File: config.mk
export PLATFORM = asap7
export DESIGN_NAME = parking_gate_scheduler_flat
export DESIGN_NICKNAME = d
export VERILOG_FILES = /design/src/rtl/parking_gate_scheduler_pkg.sv /design/src/rtl/parking_gate_scheduler_if.sv /design/src/rtl/parking_gate_scheduler_slot_allocator.sv /design/src/rtl/parking_gate_scheduler.sv /design/src/flat_wrapper.sv
export SDC_FILE = /design/constraint.sdc
export NUM_CORES = 1
export LEC_CHECK = 0
export BUFFER_PORTS_ARGS = -buffer_cell BUFx3_ASAP7_75t_R
export CORE_MARGIN = 1
export CORE_UTILIZATION = 51
export CORNER = TC
export DETAILED_ROUTE_END_ITERATION = 8
export PLACE_DENSITY = 0.73
export SYNTH_ARGS = -nofsm -noshare
export SYNTH_HDL_FRONTEND = slang
export SYNTH_SLANG_ARGS = --single-unit
export TNS_END_PERCENT = 5
File: constraint.sdc
# times in ps, capacitances in fF
create_clock -name clk -period 264 [get_ports clk]
set_input_delay 39.6 -clock clk [delete_from_list [all_inputs] [get_ports clk]]
set_output_delay 39.6 -clock clk [all_outputs]
set_load 2 [all_outputs]
File: src/rtl/parking_gate_scheduler_pkg.sv
// Shared types and default constants for the parking gate scheduler.
// Contents:
//   DEF_NUM_SLOTS / DEF_ID_W - default slot count and slot ID width
//   sched_state_e            - scheduler FSM states
//   gate_sel_e               - which gate a hold phase drives (also the arbiter priority value)
package parking_pkg;

    localparam int DEF_NUM_SLOTS = 4;
    localparam int DEF_ID_W      = 2;

    typedef enum logic [2:0] {
        IDLE,
        ENTRY_WR,
        EXIT_RD,
        EXIT_DONE,
        GATE_HOLD
    } sched_state_e;

    typedef enum logic {
        GATE_ENTRY,
        GATE_EXIT
    } gate_sel_e;

endpackage

File: src/rtl/parking_gate_scheduler_if.sv
// Request/acknowledge and timestamp-buffer signals of the parking gate scheduler.
//   master : gate detector side (drives requests, observes acks and buffer strobes)
//   slave  : scheduler side
// Signals: entry_req, exit_req, exit_id, entry_ack, entry_slot, exit_ack, exit_err,
//          buf_write, buf_read, buf_id.
interface parking_gate_scheduler_if #(
    parameter int ID_W = 2
) ();
    logic            entry_req;
    logic            exit_req;
    logic [ID_W-1:0] exit_id;
    logic            entry_ack;
    logic [ID_W-1:0] entry_slot;
    logic            exit_ack;
    logic            exit_err;
    logic            buf_write;
    logic            buf_read;
    logic [ID_W-1:0] buf_id;

    modport master (
        output entry_req, exit_req, exit_id,
        input  entry_ack, entry_slot, exit_ack, exit_err, buf_write, buf_read, buf_id
    );

    modport slave (
        input  entry_req, exit_req, exit_id,
        output entry_ack, entry_slot, exit_ack, exit_err, buf_write, buf_read, buf_id
    );
endinterface

File: src/rtl/parking_gate_scheduler_slot_allocator.sv
// Occupancy register with lowest-free-slot encoder and registered full/empty flags.
// Ports:
//   clk, reset          - clock, synchronous active-low reset
//   set_en / set_id     - mark a slot occupied at the end of the cycle
//   clr_en / clr_id     - mark a slot free at the end of the cycle
//   occupancy           - one bit per slot
//   free_id             - lowest-index free slot (0 when none is free)
//   full_flag/empty_flag- registered, follow occupancy by one cycle
module slot_allocator #(
    parameter int NUM_SLOTS = 4,
    parameter int ID_W      = 2
) (
    input  logic                 clk,
    input  logic                 reset,
    input  logic                 set_en,
    input  logic [ID_W-1:0]      set_id,
    input  logic                 clr_en,
    input  logic [ID_W-1:0]      clr_id,
    output logic [NUM_SLOTS-1:0] occupancy,
    output logic [ID_W-1:0]      free_id,
    output logic                 full_flag,
    output logic                 empty_flag
);
    logic [NUM_SLOTS-1:0] occ_q, occ_d;
    logic                 full_q, full_d;
    logic                 empty_q, empty_d;

    always_comb begin
        occ_d = occ_q;
        for (int i = 0; i < NUM_SLOTS; i++) begin
            if (set_en && set_id == ID_W'(i)) occ_d[i] = 1'b1;
            if (clr_en && clr_id == ID_W'(i)) occ_d[i] = 1'b0;
        end
        // Flags are derived from the registered occupancy, so they lag it by a cycle.
        full_d  = &occ_q;
        empty_d = ~|occ_q;
    end

    // Descending scan so the lowest free index is the one that sticks.
    always_comb begin
        free_id = '0;
        for (int i = NUM_SLOTS - 1; i >= 0; i--) begin
            if (!occ_q[i]) free_id = ID_W'(i);
        end
    end

    always_ff @(posedge clk) begin
        if (!reset) begin
            occ_q   <= '0;
            full_q  <= 1'b0;
            empty_q <= 1'b1;
        end else begin
            occ_q   <= occ_d;
            full_q  <= full_d;
            empty_q <= empty_d;
        end
    end

    assign occupancy  = occ_q;
    assign full_flag  = full_q;
    assign empty_flag = empty_q;
endmodule

File: src/rtl/parking_gate_scheduler.sv
// Serialises entry/exit gate requests onto the single timestamp buffer port,
// allocates/validates slot IDs and holds the served gate open for a fixed time.
// Optional build macro ROUND_ROBIN_EN: alternate tie priority after every grant;
// when undefined exits always win a tie and no pointer register exists.
// Ports:
//   clk, reset                      - clock, synchronous active-low reset
//   sched_bus (slave)               - requests, acks, buffer strobes and index
//   gate_entry_open, gate_exit_open - gate actuators
//   occupancy, full_flag, empty_flag- slot status
//
// state     | meaning
// IDLE      | sample and arbitrate requests
// ENTRY_WR  | write timestamp for lowest free slot, pulse entry_ack
// EXIT_RD   | validate latched ID; read buffer or pulse exit_err
// EXIT_DONE | buffer data registered, pulse exit_ack
// GATE_HOLD | selected gate open for GATE_OPEN_CYCLES cycles
module parking_gate_scheduler
    import parking_pkg::*;
#(
    parameter int NUM_SLOTS        = DEF_NUM_SLOTS,
    parameter int ID_W             = DEF_ID_W,
    parameter int GATE_OPEN_CYCLES = 8
) (
    input  logic                     clk,
    input  logic                     reset,
    parking_gate_scheduler_if.slave  sched_bus,
    output logic                     gate_entry_open,
    output logic                     gate_exit_open,
    output logic [NUM_SLOTS-1:0]     occupancy,
    output logic                     full_flag,
    output logic                     empty_flag
);
    localparam logic [7:0] HOLD_LOAD = 8'(GATE_OPEN_CYCLES - 1);

    sched_state_e    state_q, state_d;
    logic [ID_W-1:0] exit_id_q, exit_id_d;
    logic [7:0]      hold_cnt_q, hold_cnt_d;
    gate_sel_e       gate_sel_q, gate_sel_d;
    gate_sel_e       prio_cur;

    logic            entry_ok, exit_ok, grant_exit, exit_valid;
    logic            set_en, clr_en;
    logic [ID_W-1:0] free_id;

    slot_allocator #(
        .NUM_SLOTS (NUM_SLOTS),
        .ID_W      (ID_W)
    ) u_slot_allocator (
        .clk        (clk),
        .reset      (reset),
        .set_en     (set_en),
        .set_id     (free_id),
        .clr_en     (clr_en),
        .clr_id     (exit_id_q),
        .occupancy  (occupancy),
        .free_id    (free_id),
        .full_flag  (full_flag),
        .empty_flag (empty_flag)
    );

    assign entry_ok   = sched_bus.entry_req && !full_flag;
    assign exit_ok    = sched_bus.exit_req;
    assign grant_exit = exit_ok && (!entry_ok || prio_cur == GATE_EXIT);

`ifdef ROUND_ROBIN_EN
    gate_sel_e prio_q, prio_d;

    always_comb begin
        prio_d = prio_q;
        if (state_q == IDLE && (entry_ok || exit_ok))
            prio_d = (prio_q == GATE_EXIT) ? GATE_ENTRY : GATE_EXIT;
    end

    always_ff @(posedge clk) begin
        if (!reset) prio_q <= GATE_EXIT;
        else        prio_q <= prio_d;
    end

    assign prio_cur = prio_q;
`else
    assign prio_cur = GATE_EXIT;
`endif

    // IDs outside the slot range never match a slot, so they read as unoccupied.
    always_comb begin
        exit_valid = 1'b0;
        for (int i = 0; i < NUM_SLOTS; i++) begin
            if (exit_id_q == ID_W'(i) && occupancy[i]) exit_valid = 1'b1;
        end
    end

    always_comb begin
        state_d              = state_q;
        exit_id_d            = exit_id_q;
        hold_cnt_d           = hold_cnt_q;
        gate_sel_d           = gate_sel_q;
        set_en               = 1'b0;
        clr_en               = 1'b0;
        sched_bus.entry_ack  = 1'b0;
        sched_bus.entry_slot = '0;
        sched_bus.exit_ack   = 1'b0;
        sched_bus.exit_err   = 1'b0;
        sched_bus.buf_write  = 1'b0;
        sched_bus.buf_read   = 1'b0;
        sched_bus.buf_id     = '0;
        gate_entry_open      = 1'b0;
        gate_exit_open       = 1'b0;

        case (state_q)
            IDLE: begin
                if (grant_exit) begin
                    state_d   = EXIT_RD;
                    exit_id_d = sched_bus.exit_id;
                end else if (entry_ok) begin
                    state_d = ENTRY_WR;
                end
            end
            ENTRY_WR: begin
                sched_bus.buf_write  = 1'b1;
                sched_bus.buf_id     = free_id;
                sched_bus.entry_slot = free_id;
                sched_bus.entry_ack  = 1'b1;
                set_en               = 1'b1;
                gate_sel_d           = GATE_ENTRY;
                hold_cnt_d           = HOLD_LOAD;
                state_d              = GATE_HOLD;
            end
            EXIT_RD: begin
                if (exit_valid) begin
                    sched_bus.buf_read = 1'b1;
                    sched_bus.buf_id   = exit_id_q;
                    clr_en             = 1'b1;
                    state_d            = EXIT_DONE;
                end else begin
                    sched_bus.exit_err = 1'b1;
                    state_d            = IDLE;
                end
            end
            EXIT_DONE: begin
                sched_bus.exit_ack = 1'b1;
                gate_sel_d         = GATE_EXIT;
                hold_cnt_d         = HOLD_LOAD;
                state_d            = GATE_HOLD;
            end
            GATE_HOLD: begin
                gate_entry_open = (gate_sel_q == GATE_ENTRY);
                gate_exit_open  = (gate_sel_q == GATE_EXIT);
                if (hold_cnt_q == 8'd0) state_d = IDLE;
                else                    hold_cnt_d = hold_cnt_q - 8'd1;
            end
            default: state_d = IDLE;
        endcase
    end

    always_ff @(posedge clk) begin
        if (!reset) begin
            state_q    <= IDLE;
            exit_id_q  <= '0;
            hold_cnt_q <= 8'd0;
            gate_sel_q <= GATE_ENTRY;
        end else begin
            state_q    <= state_d;
            exit_id_q  <= exit_id_d;
            hold_cnt_q <= hold_cnt_d;
            gate_sel_q <= gate_sel_d;
        end
    end
endmodule

File: src/flat_wrapper.sv
// flat-port wrapper written by rule: the top's interface ports become plain ports
module parking_gate_scheduler_flat import parking_pkg::*;
#(
    parameter int NUM_SLOTS        = DEF_NUM_SLOTS,
    parameter int ID_W             = DEF_ID_W,
    parameter int GATE_OPEN_CYCLES = 8
)
  (clk, reset, gate_entry_open, gate_exit_open, occupancy, full_flag, empty_flag, sched_bus_entry_req, sched_bus_exit_req, sched_bus_exit_id, sched_bus_entry_ack, sched_bus_entry_slot, sched_bus_exit_ack, sched_bus_exit_err, sched_bus_buf_write, sched_bus_buf_read, sched_bus_buf_id);
  parking_gate_scheduler_if #(.ID_W(ID_W)) sched_bus_i ();
  input  logic clk;
  input  logic reset;
  output logic gate_entry_open;
  output logic gate_exit_open;
  output logic [NUM_SLOTS-1:0] occupancy;
  output logic full_flag;
  output logic empty_flag;
  input wire logic [$bits(sched_bus_i.entry_req)-1:0] sched_bus_entry_req;
  input wire logic [$bits(sched_bus_i.exit_req)-1:0] sched_bus_exit_req;
  input wire logic [$bits(sched_bus_i.exit_id)-1:0] sched_bus_exit_id;
  output wire logic [$bits(sched_bus_i.entry_ack)-1:0] sched_bus_entry_ack;
  output wire logic [$bits(sched_bus_i.entry_slot)-1:0] sched_bus_entry_slot;
  output wire logic [$bits(sched_bus_i.exit_ack)-1:0] sched_bus_exit_ack;
  output wire logic [$bits(sched_bus_i.exit_err)-1:0] sched_bus_exit_err;
  output wire logic [$bits(sched_bus_i.buf_write)-1:0] sched_bus_buf_write;
  output wire logic [$bits(sched_bus_i.buf_read)-1:0] sched_bus_buf_read;
  output wire logic [$bits(sched_bus_i.buf_id)-1:0] sched_bus_buf_id;
  assign sched_bus_i.entry_req = sched_bus_entry_req;
  assign sched_bus_i.exit_req = sched_bus_exit_req;
  assign sched_bus_i.exit_id = sched_bus_exit_id;
  assign sched_bus_entry_ack = sched_bus_i.entry_ack;
  assign sched_bus_entry_slot = sched_bus_i.entry_slot;
  assign sched_bus_exit_ack = sched_bus_i.exit_ack;
  assign sched_bus_exit_err = sched_bus_i.exit_err;
  assign sched_bus_buf_write = sched_bus_i.buf_write;
  assign sched_bus_buf_read = sched_bus_i.buf_read;
  assign sched_bus_buf_id = sched_bus_i.buf_id;
  parking_gate_scheduler #(.NUM_SLOTS(NUM_SLOTS), .ID_W(ID_W), .GATE_OPEN_CYCLES(GATE_OPEN_CYCLES)) u_core (.clk(clk), .reset(reset), .sched_bus(sched_bus_i), .gate_entry_open(gate_entry_open), .gate_exit_open(gate_exit_open), .occupancy(occupancy), .full_flag(full_flag), .empty_flag(empty_flag));
endmodule
File: asap7_excerpts/config.mk
# From asap7/config.mk (excerpt)
# A value set with ?= is a default, which the design's own settings replace.
export DONT_USE_CELLS          = *x1p*_ASAP7* *xp*_ASAP7*
export DONT_USE_CELLS          += SDF* ICG*
export IO_PLACER_H             ?= M4
export IO_PLACER_V             ?= M5
export MIN_ROUTING_LAYER       ?= M2
export MIN_CLK_ROUTING_LAYER   ?= M4
export MAX_ROUTING_LAYER       ?= M7
File: asap7_excerpts/tech.lef
# From asap7/lef/asap7_tech_1x_201209.lef (excerpt)
LAYER M1
  TYPE ROUTING ;
  DIRECTION VERTICAL ;
  PITCH 0.036 ;
  WIDTH 0.018 ;
END M1
LAYER M2
  TYPE ROUTING ;
  DIRECTION HORIZONTAL ;
  WIDTH 0.018 ;
  PITCH 0.045 0.036 ;
END M2
LAYER M3
  TYPE ROUTING ;
  DIRECTION VERTICAL ;
  PITCH 0.036 ;
  WIDTH 0.018 ;
END M3
LAYER M4
  TYPE ROUTING ;
  DIRECTION HORIZONTAL ;
  PITCH 0.048 ;
  WIDTH 0.024 ;
END M4
LAYER M5
  TYPE ROUTING ;
  DIRECTION VERTICAL ;
  PITCH 0.048 ;
  WIDTH 0.024 ;
END M5
LAYER M6
  TYPE ROUTING ;
  DIRECTION HORIZONTAL ;
  PITCH 0.064 ;
  WIDTH 0.032 ;
END M6
LAYER M7
  TYPE ROUTING ;
  DIRECTION VERTICAL ;
  PITCH 0.064 ;
  WIDTH 0.032 ;
  TYPE ROUTING ;
  DIRECTION VERTICAL ;
END M7
# From asap7/lef/asap7sc7p5t_28_R_1x_220121a.lef (excerpt)
SITE asap7sc7p5t
  CLASS CORE ;
  SIZE 0.054 BY 0.270 ;
END asap7sc7p5t
File: asap7_excerpts/setRC.tcl
# From asap7/setRC.tcl (excerpt)
# Resistance in kohm and capacitance in fF, per um of wire. Final timing uses extracted values instead.
set_layer_rc -layer M2 -resistance 4.62311E-02 -capacitance 1.84542E-01
set_layer_rc -layer M3 -resistance 3.63251E-02 -capacitance 1.53955E-01
set_layer_rc -layer M4 -resistance 2.03083E-02 -capacitance 1.89434E-01
set_layer_rc -layer M5 -resistance 1.93005E-02 -capacitance 1.71593E-01
set_layer_rc -layer M6 -resistance 1.18619E-02 -capacitance 1.76146E-01
set_layer_rc -layer M7 -resistance 1.25311E-02 -capacitance 1.47030E-01
set_wire_rc -signal -resistance 3.23151E-02 -capacitance 1.73323E-01
set_wire_rc -clock -resistance 5.13971E-02 -capacitance 1.44549E-01
File: asap7_excerpts/cells.lib
/* Parts of the Liberty data used for synthesis and timing (excerpt, values as in the source). It
   holds, for a selection of cell families, the type with the most total area after synthesis of the
   first run. It also covers part of the worst setup path after synthesis of the first run. Some of
   that path's arcs have their delay table, with only the index points near the path's slews and
   loads. Where several tables fit an arc's edges, the slowest sets its delay; tables that set no
   delay on this path are left out. Further tables are examples, with their first few index points
   only. All files have the units and conditions of the first. Everything else is left out. */
/* asap7/lib/NLDM/asap7sc7p5t_AO_RVT_TT_nldm_211120.lib.gz */
library (asap7sc7p5t_AO_RVT_TT_nldm_211120) {
  delay_model : table_lookup;
  capacitive_load_unit (1,ff);
  leakage_power_unit : "1pW";
  time_unit : "1ps";
  voltage_unit : "1V";
  input_threshold_pct_fall : 50;
  input_threshold_pct_rise : 50;
  nom_temperature : 25;
  nom_voltage : 0.7;
  output_threshold_pct_fall : 50;
  output_threshold_pct_rise : 50;
  slew_lower_threshold_pct_fall : 10;
  slew_lower_threshold_pct_rise : 10;
  slew_upper_threshold_pct_fall : 90;
  slew_upper_threshold_pct_rise : 90;
  operating_conditions (PVT_0P7V_25C) {
    process : 1;
    temperature : 25;
    voltage : 0.7;
  }
  lu_table_template (delay_template_7x7_x1) {
    variable_1 : input_net_transition;
    variable_2 : total_output_net_capacitance;
  }
  cell (AO21x1_ASAP7_75t_R) {
    area : 0.08748;
    pin (Y) {
      direction : output;
      function : "(A1 * A2) + (B)";
      timing () {
        related_pin : "B";
        timing_sense : positive_unate;
        timing_type : combinational;
        when : "(!A1 * A2)";
        cell_fall (delay_template_7x7_x1) {
          index_1 ("10, 20");
          index_2 ("1.44, 2.88");
          values ( \
            "25.1099, 30.3734", \
            "27.6486, 32.9208" \
          );
        }
      }
    }
    pin (A1) {
      direction : input;
      capacitance : 0.556025;
    }
    pin (A2) {
      direction : input;
      capacitance : 0.57002;
    }
    pin (B) {
      direction : input;
      capacitance : 0.570737;
    }
  }
}
/* asap7/lib/NLDM/asap7sc7p5t_INVBUF_RVT_TT_nldm_220122.lib.gz */
library (asap7sc7p5t_INVBUF_RVT_TT_nldm_211120) {
  lu_table_template (delay_template_7x7_x1) {
    variable_1 : input_net_transition;
    variable_2 : total_output_net_capacitance;
  }
  cell (BUFx3_ASAP7_75t_R) {
    area : 0.08748;
    pin (Y) {
      direction : output;
      function : "A";
      timing () {
        related_pin : "A";
        timing_sense : positive_unate;
        timing_type : combinational;
        cell_fall (delay_template_7x7_x1) {
          index_1 ("10, 20");
          index_2 ("2.88, 5.76, 11.52");
          values ( \
            "20.5664, 24.3236, 30.9962", \
            "24.2364, 27.9728, 34.4761" \
          );
        }
      }
    }
    pin (A) {
      direction : input;
      capacitance : 0.62959;
    }
  }
  cell (INVx1_ASAP7_75t_R) {
    area : 0.04374;
    leakage_power () {
      value : 51.1588;
    }
    pin (Y) {
      direction : output;
      function : "!A";
      timing () {
        related_pin : "A";
        timing_sense : negative_unate;
        timing_type : combinational;
        cell_fall (delay_template_7x7_x1) {
          index_1 ("40, 80");
          index_2 ("2.88, 5.76");
          values ( \
            "24.5832, 35.049", \
            "33.1966, 47.1425" \
          );
        }
      }
    }
    pin (A) {
      direction : input;
      capacitance : 0.619928;
    }
  }
}
/* asap7/lib/NLDM/asap7sc7p5t_OA_RVT_TT_nldm_211120.lib.gz */
library (asap7sc7p5t_OA_RVT_TT_nldm_211120) {
  lu_table_template (delay_template_7x7_x1) {
    variable_1 : input_net_transition;
    variable_2 : total_output_net_capacitance;
  }
  power_lut_template (power_template_7x7_x1) {
    variable_1 : input_transition_time;
    variable_2 : total_output_net_capacitance;
  }
  cell (OA211x2_ASAP7_75t_R) {
    area : 0.11664;
    leakage_power () {
      value : 158.446;
    }
    pin (Y) {
      direction : output;
      function : "(A1 * B * C) + (A2 * B * C)";
      timing () {
        related_pin : "C";
        timing_sense : positive_unate;
        timing_type : combinational;
        when : "(A1 * A2 * B)";
        cell_fall (delay_template_7x7_x1) {
          index_1 ("10, 20, 40");
          index_2 ("1.44, 2.88, 5.76");
          values ( \
            "38.6479, 42.7264, 49.1665", \
            "42.104, 46.1781, 52.5883", \
            "49.774, 53.8421, 60.2916" \
          );
        }
      }
      internal_power () {
        related_pin : "C";
        when : "(!A1 * A2 * B)";
        rise_power (power_template_7x7_x1) {
          index_1 ("5, 10");
          index_2 ("1.44, 2.88");
          values ( \
            "0.182451, 0.188444", \
            "0.18054, 0.186668" \
          );
        }
      }
    }
    pin (A1) {
      direction : input;
      capacitance : 0.488092;
    }
    pin (A2) {
      direction : input;
      capacitance : 0.516908;
    }
    pin (B) {
      direction : input;
      capacitance : 0.393812;
    }
    pin (C) {
      direction : input;
      capacitance : 0.404454;
    }
  }
}
/* asap7/lib/NLDM/asap7sc7p5t_SEQ_RVT_TT_nldm_220123.lib */
library (asap7sc7p5t_SEQ_RVT_TT_nldm_220123) {
  power_lut_template (passive_power_template_7x1) {
    variable_1 : input_transition_time;
  }
  cell (DFFHQNx1_ASAP7_75t_R) {
    area : 0.2916;
    leakage_power () {
      value : 229.737;
    }
    pin (QN) {
      direction : output;
      function : "IQN";
    }
    pin (CLK) {
      direction : input;
      capacitance : 0.474736;
      internal_power () {
        when : "(!D * !QN)";
        fall_power (passive_power_template_7x1) {
          index_1 ("5, 10, 20");
          values ( \
            "0.573837, 0.570405, 0.564506" \
          );
        }
      }
    }
    pin (D) {
      direction : input;
      capacitance : 0.558822;
    }
    ff (IQN,IQNN) {
      clocked_on : "CLK";
      next_state : "!D";
    }
  }
}
/* asap7/lib/NLDM/asap7sc7p5t_SIMPLE_RVT_TT_nldm_211120.lib.gz */
library (asap7sc7p5t_SIMPLE_RVT_TT_nldm_211120) {
  lu_table_template (delay_template_7x7_x1) {
    variable_1 : input_net_transition;
    variable_2 : total_output_net_capacitance;
  }
  cell (AND2x2_ASAP7_75t_R) {
    area : 0.08748;
    leakage_power () {
      value : 149.786;
    }
    pin (Y) {
      direction : output;
      function : "(A * B)";
    }
    pin (A) {
      direction : input;
      capacitance : 0.483326;
    }
    pin (B) {
      direction : input;
      capacitance : 0.526322;
    }
  }
  cell (AND4x1_ASAP7_75t_R) {
    area : 0.10206;
    pin (Y) {
      direction : output;
      function : "(A * B * C * D)";
      timing () {
        related_pin : "C";
        timing_sense : positive_unate;
        timing_type : combinational;
        cell_fall (delay_template_7x7_x1) {
          index_1 ("20, 40");
          index_2 ("1.44, 2.88");
          values ( \
            "23.5052, 28.4402", \
            "29.1958, 34.2099" \
          );
        }
      }
    }
    pin (A) {
      direction : input;
      capacitance : 0.59462;
    }
    pin (B) {
      direction : input;
      capacitance : 0.552521;
    }
    pin (C) {
      direction : input;
      capacitance : 0.549304;
    }
    pin (D) {
      direction : input;
      capacitance : 0.567779;
    }
  }
  cell (OR3x1_ASAP7_75t_R) {
    area : 0.08748;
    leakage_power () {
      value : 98.7865;
    }
    pin (Y) {
      direction : output;
      function : "(A) + (B) + (C)";
    }
    pin (A) {
      direction : input;
      capacitance : 0.591509;
    }
    pin (B) {
      direction : input;
      capacitance : 0.553062;
    }
    pin (C) {
      direction : input;
      capacitance : 0.553348;
    }
  }
}
=== Use of the excerpt's cells after synthesis of the first run ===
{| class="wikitable"
|+ Cells by type
! library cell !! count !! area (um^2)
|-
| DFFHQNx1 || 20 || 5.832
|-
| OA211x2 || 11 || 1.283
|-
| INVx1 || 20 || 0.875
|-
| AND2x2 || 9 || 0.787
|-
| OR3x1 || 9 || 0.787
|-
| AND4x1 || 5 || 0.510
|-
| AO21x1 || 4 || 0.350
|-
| BUFx3 || 4 || 0.350
|-
| other types (19) || 53 || 5.788
|-
| total || 135 || 16.563
|}

=== Worst setup path after synthesis of the first run, arc by arc ===
OpenSTA, ideal clock, no wires.

* Kind: register to output
* Launch clock arrival: 0.0 ps

{| class="wikitable"
|+ Arc by arc
! library cell !! pins !! edges !! input slew (ps) !! fanout !! load (fF) !! cell delay (ps)
|-
| DFFHQNx1 || CLK to QN || rise to rise || 0.0 || 6 || 4.53 || 65.6
|-
| INVx1 || A to Y || rise to fall || 50.6 || 5 || 3.16 || 28.0
|-
| AND4x1 || C to Y || fall to fall || 32.0 || 4 || 1.94 || 28.6
|-
| OA211x2 || C to Y || fall to fall || 16.5 || 1 || 0.63 || 38.6
|-
| BUFx3 || A to Y || fall to fall || 12.8 || 3 || 3.09 || 21.9
|-
| AO21x1 || B to Y || fall to fall || 11.8 || 1 || 2.00 || 27.6
|}

* Data arrival time: 210.3 ps
* Data required time: 224.4 ps
* Setup slack: 14.1 ps

==> reports/results.ini, run 1 <==
[sta]
final.setup_skew_ps = 3.493
fin_setup_tns_ps = -46.09
rsz0062_at_grt = yes
fin_crit_sh_pct = 105.0
worst_slew_pin_slew_ps = 67.37
period_needed_ps = 277.3
relSlewSlack_pct = 78.95
worst_slack_ps = -13.29
finalMaxSlewViolations = 0
fmax_mhz = 3606
setup_viol = 5
hold_violations = 0

[synth]
ys_ff_latch = 20
synth-seq-area-share_pct = 35.21
synth.distinct_cells = 27
yosys.area.top_type = DFFHQNx1
syn_inst = 135
synthTopCellsByArea = DFFHQNx1 (35%), OA211x2 (7.7%), OA21x2 (5.5%), INVx1 (5.3%), AND2x2 (4.8%)
synth_common_cells = DFFHQNx1 (20), INVx1 (20), OA211x2 (11)
syn_avg_cell_area_um2 = 0.1227
syn_nets = 141
ys.flop_type = DFFHQNx1
yosys.area.top_type_share_pct = 35.21
yosysWarnings = 1
async_flop_share_pct = 0
synth_area_um2 = 16.56

[setup_path]
r2r-end = u_core.hold_cnt_q[1]$_SDFFE_PN0P_
end_kind = output port
worstSetupPathType = register to output port
crit_fanout = 4
reg2reg_slack_ps = 8
arrival_ps = 238
r2r_start = u_core.state_q[1]$_SDFFE_PN0P_
worstPathRequired_ps = 224
cp-start-kind = register
reg2reg_depth = 6
startpoint = u_core.u_slot_allocator.occupancy[0]$_SDFFE_PP0P_

[finish]
antenna_cells = 0
n_fill_cell = 180
final_cell_count_no_fill = 210
design_area_um2 = 21.02
fin_nets = 178
syn2layout_area_growth_pct = 26.94
utilization_pct = 68.67
layout-drive-gt1-share_pct = 53.53

[floorplan]
start_util_pct = 54.10
fp-row-count = 20
ios = 23
dieArea_um2 = 59.26
design.core.area_um2 = 30.62
die_w_um = 7.698
die_h_um = 7.698

[drt]
drtIter0Drc = 32
wl_um = 323
wl_per_cell_um = 1.538
avgViaCountPerCell = 6.467
postRouteAntennaNets = 0
drc = 0
routed-wl-m4_um = 37
drt-m2-wl_um = 130
drt_first_pass_iters = 4
wl_m3_um = 143
dr_total_vias = 1358

[status]
failed_checks = setup timing
status = finished, violations left

[flow_run]
maxCapViolCount = 0

[clocking]
cts_max_path_buffers = 2
cts_max_level = 1
cts_hold_buf = 0
cts.sinks = 20
clk_pin_slew_ps = 32
clock_latency_ps = 46
cts-root-buf = BUFx2
cts_tree = done
cts_buffers = 3

[place]
post-place-cells = 195
gp_congestion = 0.5264
io_buffers = 22
dpl_cell_area_um2 = 19.46
dpl.hpwl_um = 237.5

[global_routing]
grt_max_degree = 16
overflow = 0
grt_pass1_vias = 1214
grt_pass1_wl_um = 534
grt_usage_pct = 6.935

[hold_path]
hold_end = u_core.exit_id_q[0]$_SDFFE_PN0P_
hold_class = primary input to register
hp-start = sched_bus_exit_id[0]
whs_path_depth = 2

[pwr]
ir_drop_uv = 5444
powerDensity_nw_per_um2 = 10570
static-leakage-power_nw = 22.34

[cell type report]
cell class | count | area [um2] | share of cell area [%]
timing repair buffer | 40 | 3.616 | 17.20
sequential | 20 | 5.876 | 27.95
tap | 40 | 1.166 | 5.548
clock buffer | 3 | 0.2187 | 1.040
inverter | 22 | 1.050 | 4.993
multi-input combinational | 85 | 9.098 | 43.27
[layout by cell type, fill, tap and decap left out, drive strengths merged, types with 2 or more instances in the layout]
cell | netlist | layout
BUF | 8 | 43
INV | 22 | 22
DFFHQN | 20 | 20
OA211 | 11 | 11
AND2 | 9 | 9
OA21 | 9 | 9
OR3 | 9 | 9
AND4 | 9 | 9
NAND2 | 8 | 8
AND3 | 7 | 7
AO21 | 4 | 4
OR4 | 4 | 4
NAND3 | 3 | 3
AOI211 | 2 | 2
AOI21 | 2 | 2
[power by group]
group / leakage [nW] / total [mW] / switching (mW) / internal, mW
logic: 17.5 / 0.0776 / 0.0379 / 0.0396
registers: 4.59 / 0.106 / 0.00682 / 0.0995
clock network: 0.205 / 0.0383 / 0.0264 / 0.0119
[stage by stage]
stage	hold WS (ps)	total power [mW]	setup slack, ps
final	20.03	0.2222	-13.29
after detailed placement	62.38	0.1789	27.59
after CTS	19.77	0.2188	-13.09
after global placement	63.04	0.1780	30.19
after global routing	16.95	0.2287	-21.25
after floorplan	47.76	0.1659	14.11
[worst max-delay path by stage]
stage,depth (start not counted),slack [ps],to
final,6,-13,sched_bus_exit_err
after global placement,4,30,sched_bus_buf_id[1]
after global routing,6,-21,gate_exit_open
after CTS,6,-13,sched_bus_exit_err
after floorplan,5,14,sched_bus_buf_id[1]
after detailed placement,4,28,u_core.hold_cnt_q[1]$_SDFFE_PN0P_
[kinds of logic after synthesis]
kind of cell    Yosys count  share of synthesized area (%)
simple gates             53                          31.16
flops                    20                          35.21
compound gates           31                          22.36
xor+xnor                  1                         0.9683
buf+inv                  30                          10.30
[layer usage]
layer,part of all wire [%],track usage [%],up-vias
M3,44,12.19,108
M6,0,0,0
M7,0,0,-
M5,3.7,2.814,0
M2,40,17.20,694
M1,-,-,542
M4,11,1.837,14
[registers in the layout, indices dropped and copies added, names as in the netlist]
name	flops
u_core.gate_sel_q	1
u_core.u_slot_allocator.occupancy	4
u_core.u_slot_allocator.full_flag	1
u_core.state_q	3
u_core.hold_cnt_q	8
u_core.exit_id_q	2
u_core.u_slot_allocator.empty_flag	1
[timing repair]
item                       CTS  global route
gates resized for setup      8             3
setup endpoints to repair    6             6
cloned                       0             0
setup buffers                9             3
pin swaps                    3             1
[critical path, stage by stage (launching register included)]
cell and delay (ps):
DFFHQNx1 63, BUFx3 26, NAND2x1 8, OA211x2 37
OR3x1 30, INVx1 9, BUFx3 18
No activity file was read; power rests on OpenSTA's default activity.
==> run 2, diff against run 1 <==
- PLACE_DENSITY: 0.73 -> 0.84
==> reports/results.ini, run 2 (synthesis gave the netlist of run 1 again) <==
[status]
status = finished, violations left
failed_checks = setup timing

[sta]
final.setup_skew_ps = 3.549  ; +0.05558 ps
setup_viol = 6  ; +1
rsz0062_at_grt = yes
period_needed_ps = 279.5  ; +2.259 ps
worst_hold_slack_ps = 17.41  ; -2.618 ps
finalMaxSlewViolations = 0  ; unchanged
fin_setup_tns_ps = -49.60  ; -3.505 ps
worst_slew_pin_slew_ps = 65.59  ; -1.784 ps
fin_crit_sh_pct = 105.9  ; +0.86 points
hold_violations = 0  ; unchanged
worst_slack_ps = -15.55  ; -2.259 ps
fmax_mhz = 3577  ; -0.81%
relSlewSlack_pct = 79.50  ; +0.56 points

[place]
dpl.hpwl_um = 239.3  ; +0.76%
io_buffers = 22  ; unchanged
gp_congestion = 0.5294  ; +0.57%

[drt]
routed-wl-m4_um = 40  ; +8.1%
wl_m3_um = 180  ; +26%
avgViaCountPerCell = 6.621  ; +2.4%
wl_um = 363  ; +12%
drt-m2-wl_um = 131  ; +0.77%
highest_layer = M5
wl_per_cell_um = 1.696  ; +10%
dr_total_vias = 1417  ; +4.3%
drc = 0  ; unchanged
postRouteAntennaNets = 0  ; unchanged
drt_first_pass_iters = 2  ; -2
drtIter0Drc = 51  ; +59%

[pwr]
ir_drop_uv = 6541  ; +20%
pwr-share-comb_pct = 34.6  ; -0.3 points
pwr-share-seq_pct = 45.4  ; -2.5 points
power_frac_clock_pct = 20.0  ; +2.8 points
switching_power_mw = 0.07410  ; +4.1%
static-leakage-power_nw = 22.99  ; +2.9%
swShare_pct = 31.76  ; -0.26 points
intPower_mw = 0.1592  ; +5.4%
powerDensity_nw_per_um2 = 10900  ; +3.1%

[hold_path]
hold_class = primary input to register

[finish]
final_cell_mix = BUFx3 (40), INVx1 (17), DFFHQNx1 (17)
layout-drive-gt1-share_pct = 53.45  ; -0.081 points
syn2layout_area_growth_pct = 29.22
n_fill_cell = 146  ; -19%
multiInputGateArea_um2 = 9.083  ; -0.16%
top_register = u_core.hold_cnt_q
final-seq-area_um2 = 5.876  ; unchanged
fin_nets = 181  ; +1.7%
final_common_cell = BUFx3
antenna_cells = 0  ; unchanged
largest_reg_flops = 8  ; unchanged

[global_routing]
grt_max_degree = 16  ; unchanged
grt_usage_pct = 7.325  ; +0.39 points
grt_pass1_vias = 1299  ; +7.0%
overflow = 0  ; unchanged
grt_pass1_wl_um = 557  ; +4.3%

[setup_path]
cp-start-kind = register
end_kind = output port
arrival_ps = 240  ; +2 ps
worstSetupPathType = register to output port
crit_fanout = 5  ; +1
worstPathRequired_ps = 224  ; about the same

[clocking]
cts_tree = done
cts_hold_buf = 0  ; unchanged
clk_pin_slew_ps = 35  ; +2 ps
cts_max_path_buffers = 2  ; unchanged
clock_latency_ps = 47  ; about the same
cts_max_level = 1  ; unchanged
cts.sinks = 20  ; unchanged
cts-root-buf = BUFx2
cts_buffers = 3  ; unchanged

[flow_run]
maxCapViolCount = 0  ; unchanged

[floorplan]
die_h_um = 7.698  ; unchanged
ios = 23  ; unchanged
fp-row-count = 20  ; unchanged
design.core.area_um2 = 30.62  ; unchanged
start_util_pct = 54.10  ; unchanged
die_w_um = 7.698  ; unchanged
dieArea_um2 = 59.26  ; unchanged

-- run 2: cell count changes in the layout (fill, tap and decap cells not counted) --
cell    before  now
INVx1       16   17
INVx2        6    5
BUFx3       38   40
AND3x2       1    0
BUFx4f       0    2
AND3x1       6    7
-- run 2: path summary, 6_finish.rpt --
path                                       start                                 to  slack, ps  cells after the start
hold reg to reg   u_core.gate_sel_q$_SDFFE_PN0P_     u_core.gate_sel_q$_SDFFE_PN0P_         63                      1
hold / removal              sched_bus_exit_id[0]   u_core.exit_id_q[0]$_SDFFE_PN0P_         17                      2
setup / recovery  u_core.state_q[0]$_SDFFE_PN0P_                sched_bus_buf_id[1]        -16                      5
setup reg to reg  u_core.state_q[0]$_SDFFE_PN0P_  u_core.hold_cnt_q[1]$_SDFFE_PN0P_         19                      6
-- run 2: layout make-up --
type                            instances  share of cell area [%]
Timing Repair Buffer                   43                   18.26
Multi-Input combinational cell         85                   42.44
Clock buffer                            4                   1.567
Tap cell                               40                   5.450
Sequential cell                        20                   27.45
Inverter                               22                   4.837
-- run 2: stage by stage --
stage / total power, mW / setup WS [ps] / instances / util [%] / area (um2)
floorplan: 0.1659 / 14.11 / 135 / - / 16.56
global placement: 0.1779 / 30.02 / 196 / 63.86 / 19.55
detailed placement: 0.1792 / 27.46 / 196 / 63.86 / 19.55
CTS: 0.2297 / -12.75 / 211 / 68.52 / 20.98
global route: 0.2391 / -23.26 / 214 / 69.90 / 21.40
finish: 0.2333 / -15.55 / 214 / 69.90 / 21.40
-- run 2: routing by layer --
layer	GRT usage, %	up-vias
M7	0	-
M1	-	549
M3	14.43	110
M4	2.261	18
M6	0	0
M5	2.597	0
M2	16.34	740
-- run 2: repair_timing --
item | in CTS | in global routing
setup buffers | 11 | 3
endpoints found under the setup margin | 7 | 6
gates resized for setup | 6 | 4
endpoints found under the hold margin | 0 | 0
pin swaps | 2 | 3
-- run 2: power groups by stage --
stage | combinational [mW] | clock [mW] | sequential, mW
floorplan | 0.0556 | 0 | 0.110
global placement | 0.0674 | 0 | 0.110
detailed placement | 0.0686 | 0 | 0.111
CTS | 0.0772 | 0.0469 | 0.106
global route | 0.0836 | 0.0492 | 0.106
finish | 0.0808 | 0.0466 | 0.106
-- run 2: worst max-delay path, stage by stage, from the launching register on --
cell,delay [ps]
DFFHQNx1,63
INVx2,19
AND4x1,39
OA211x2,34
AO21x1,18
BUFx3,19
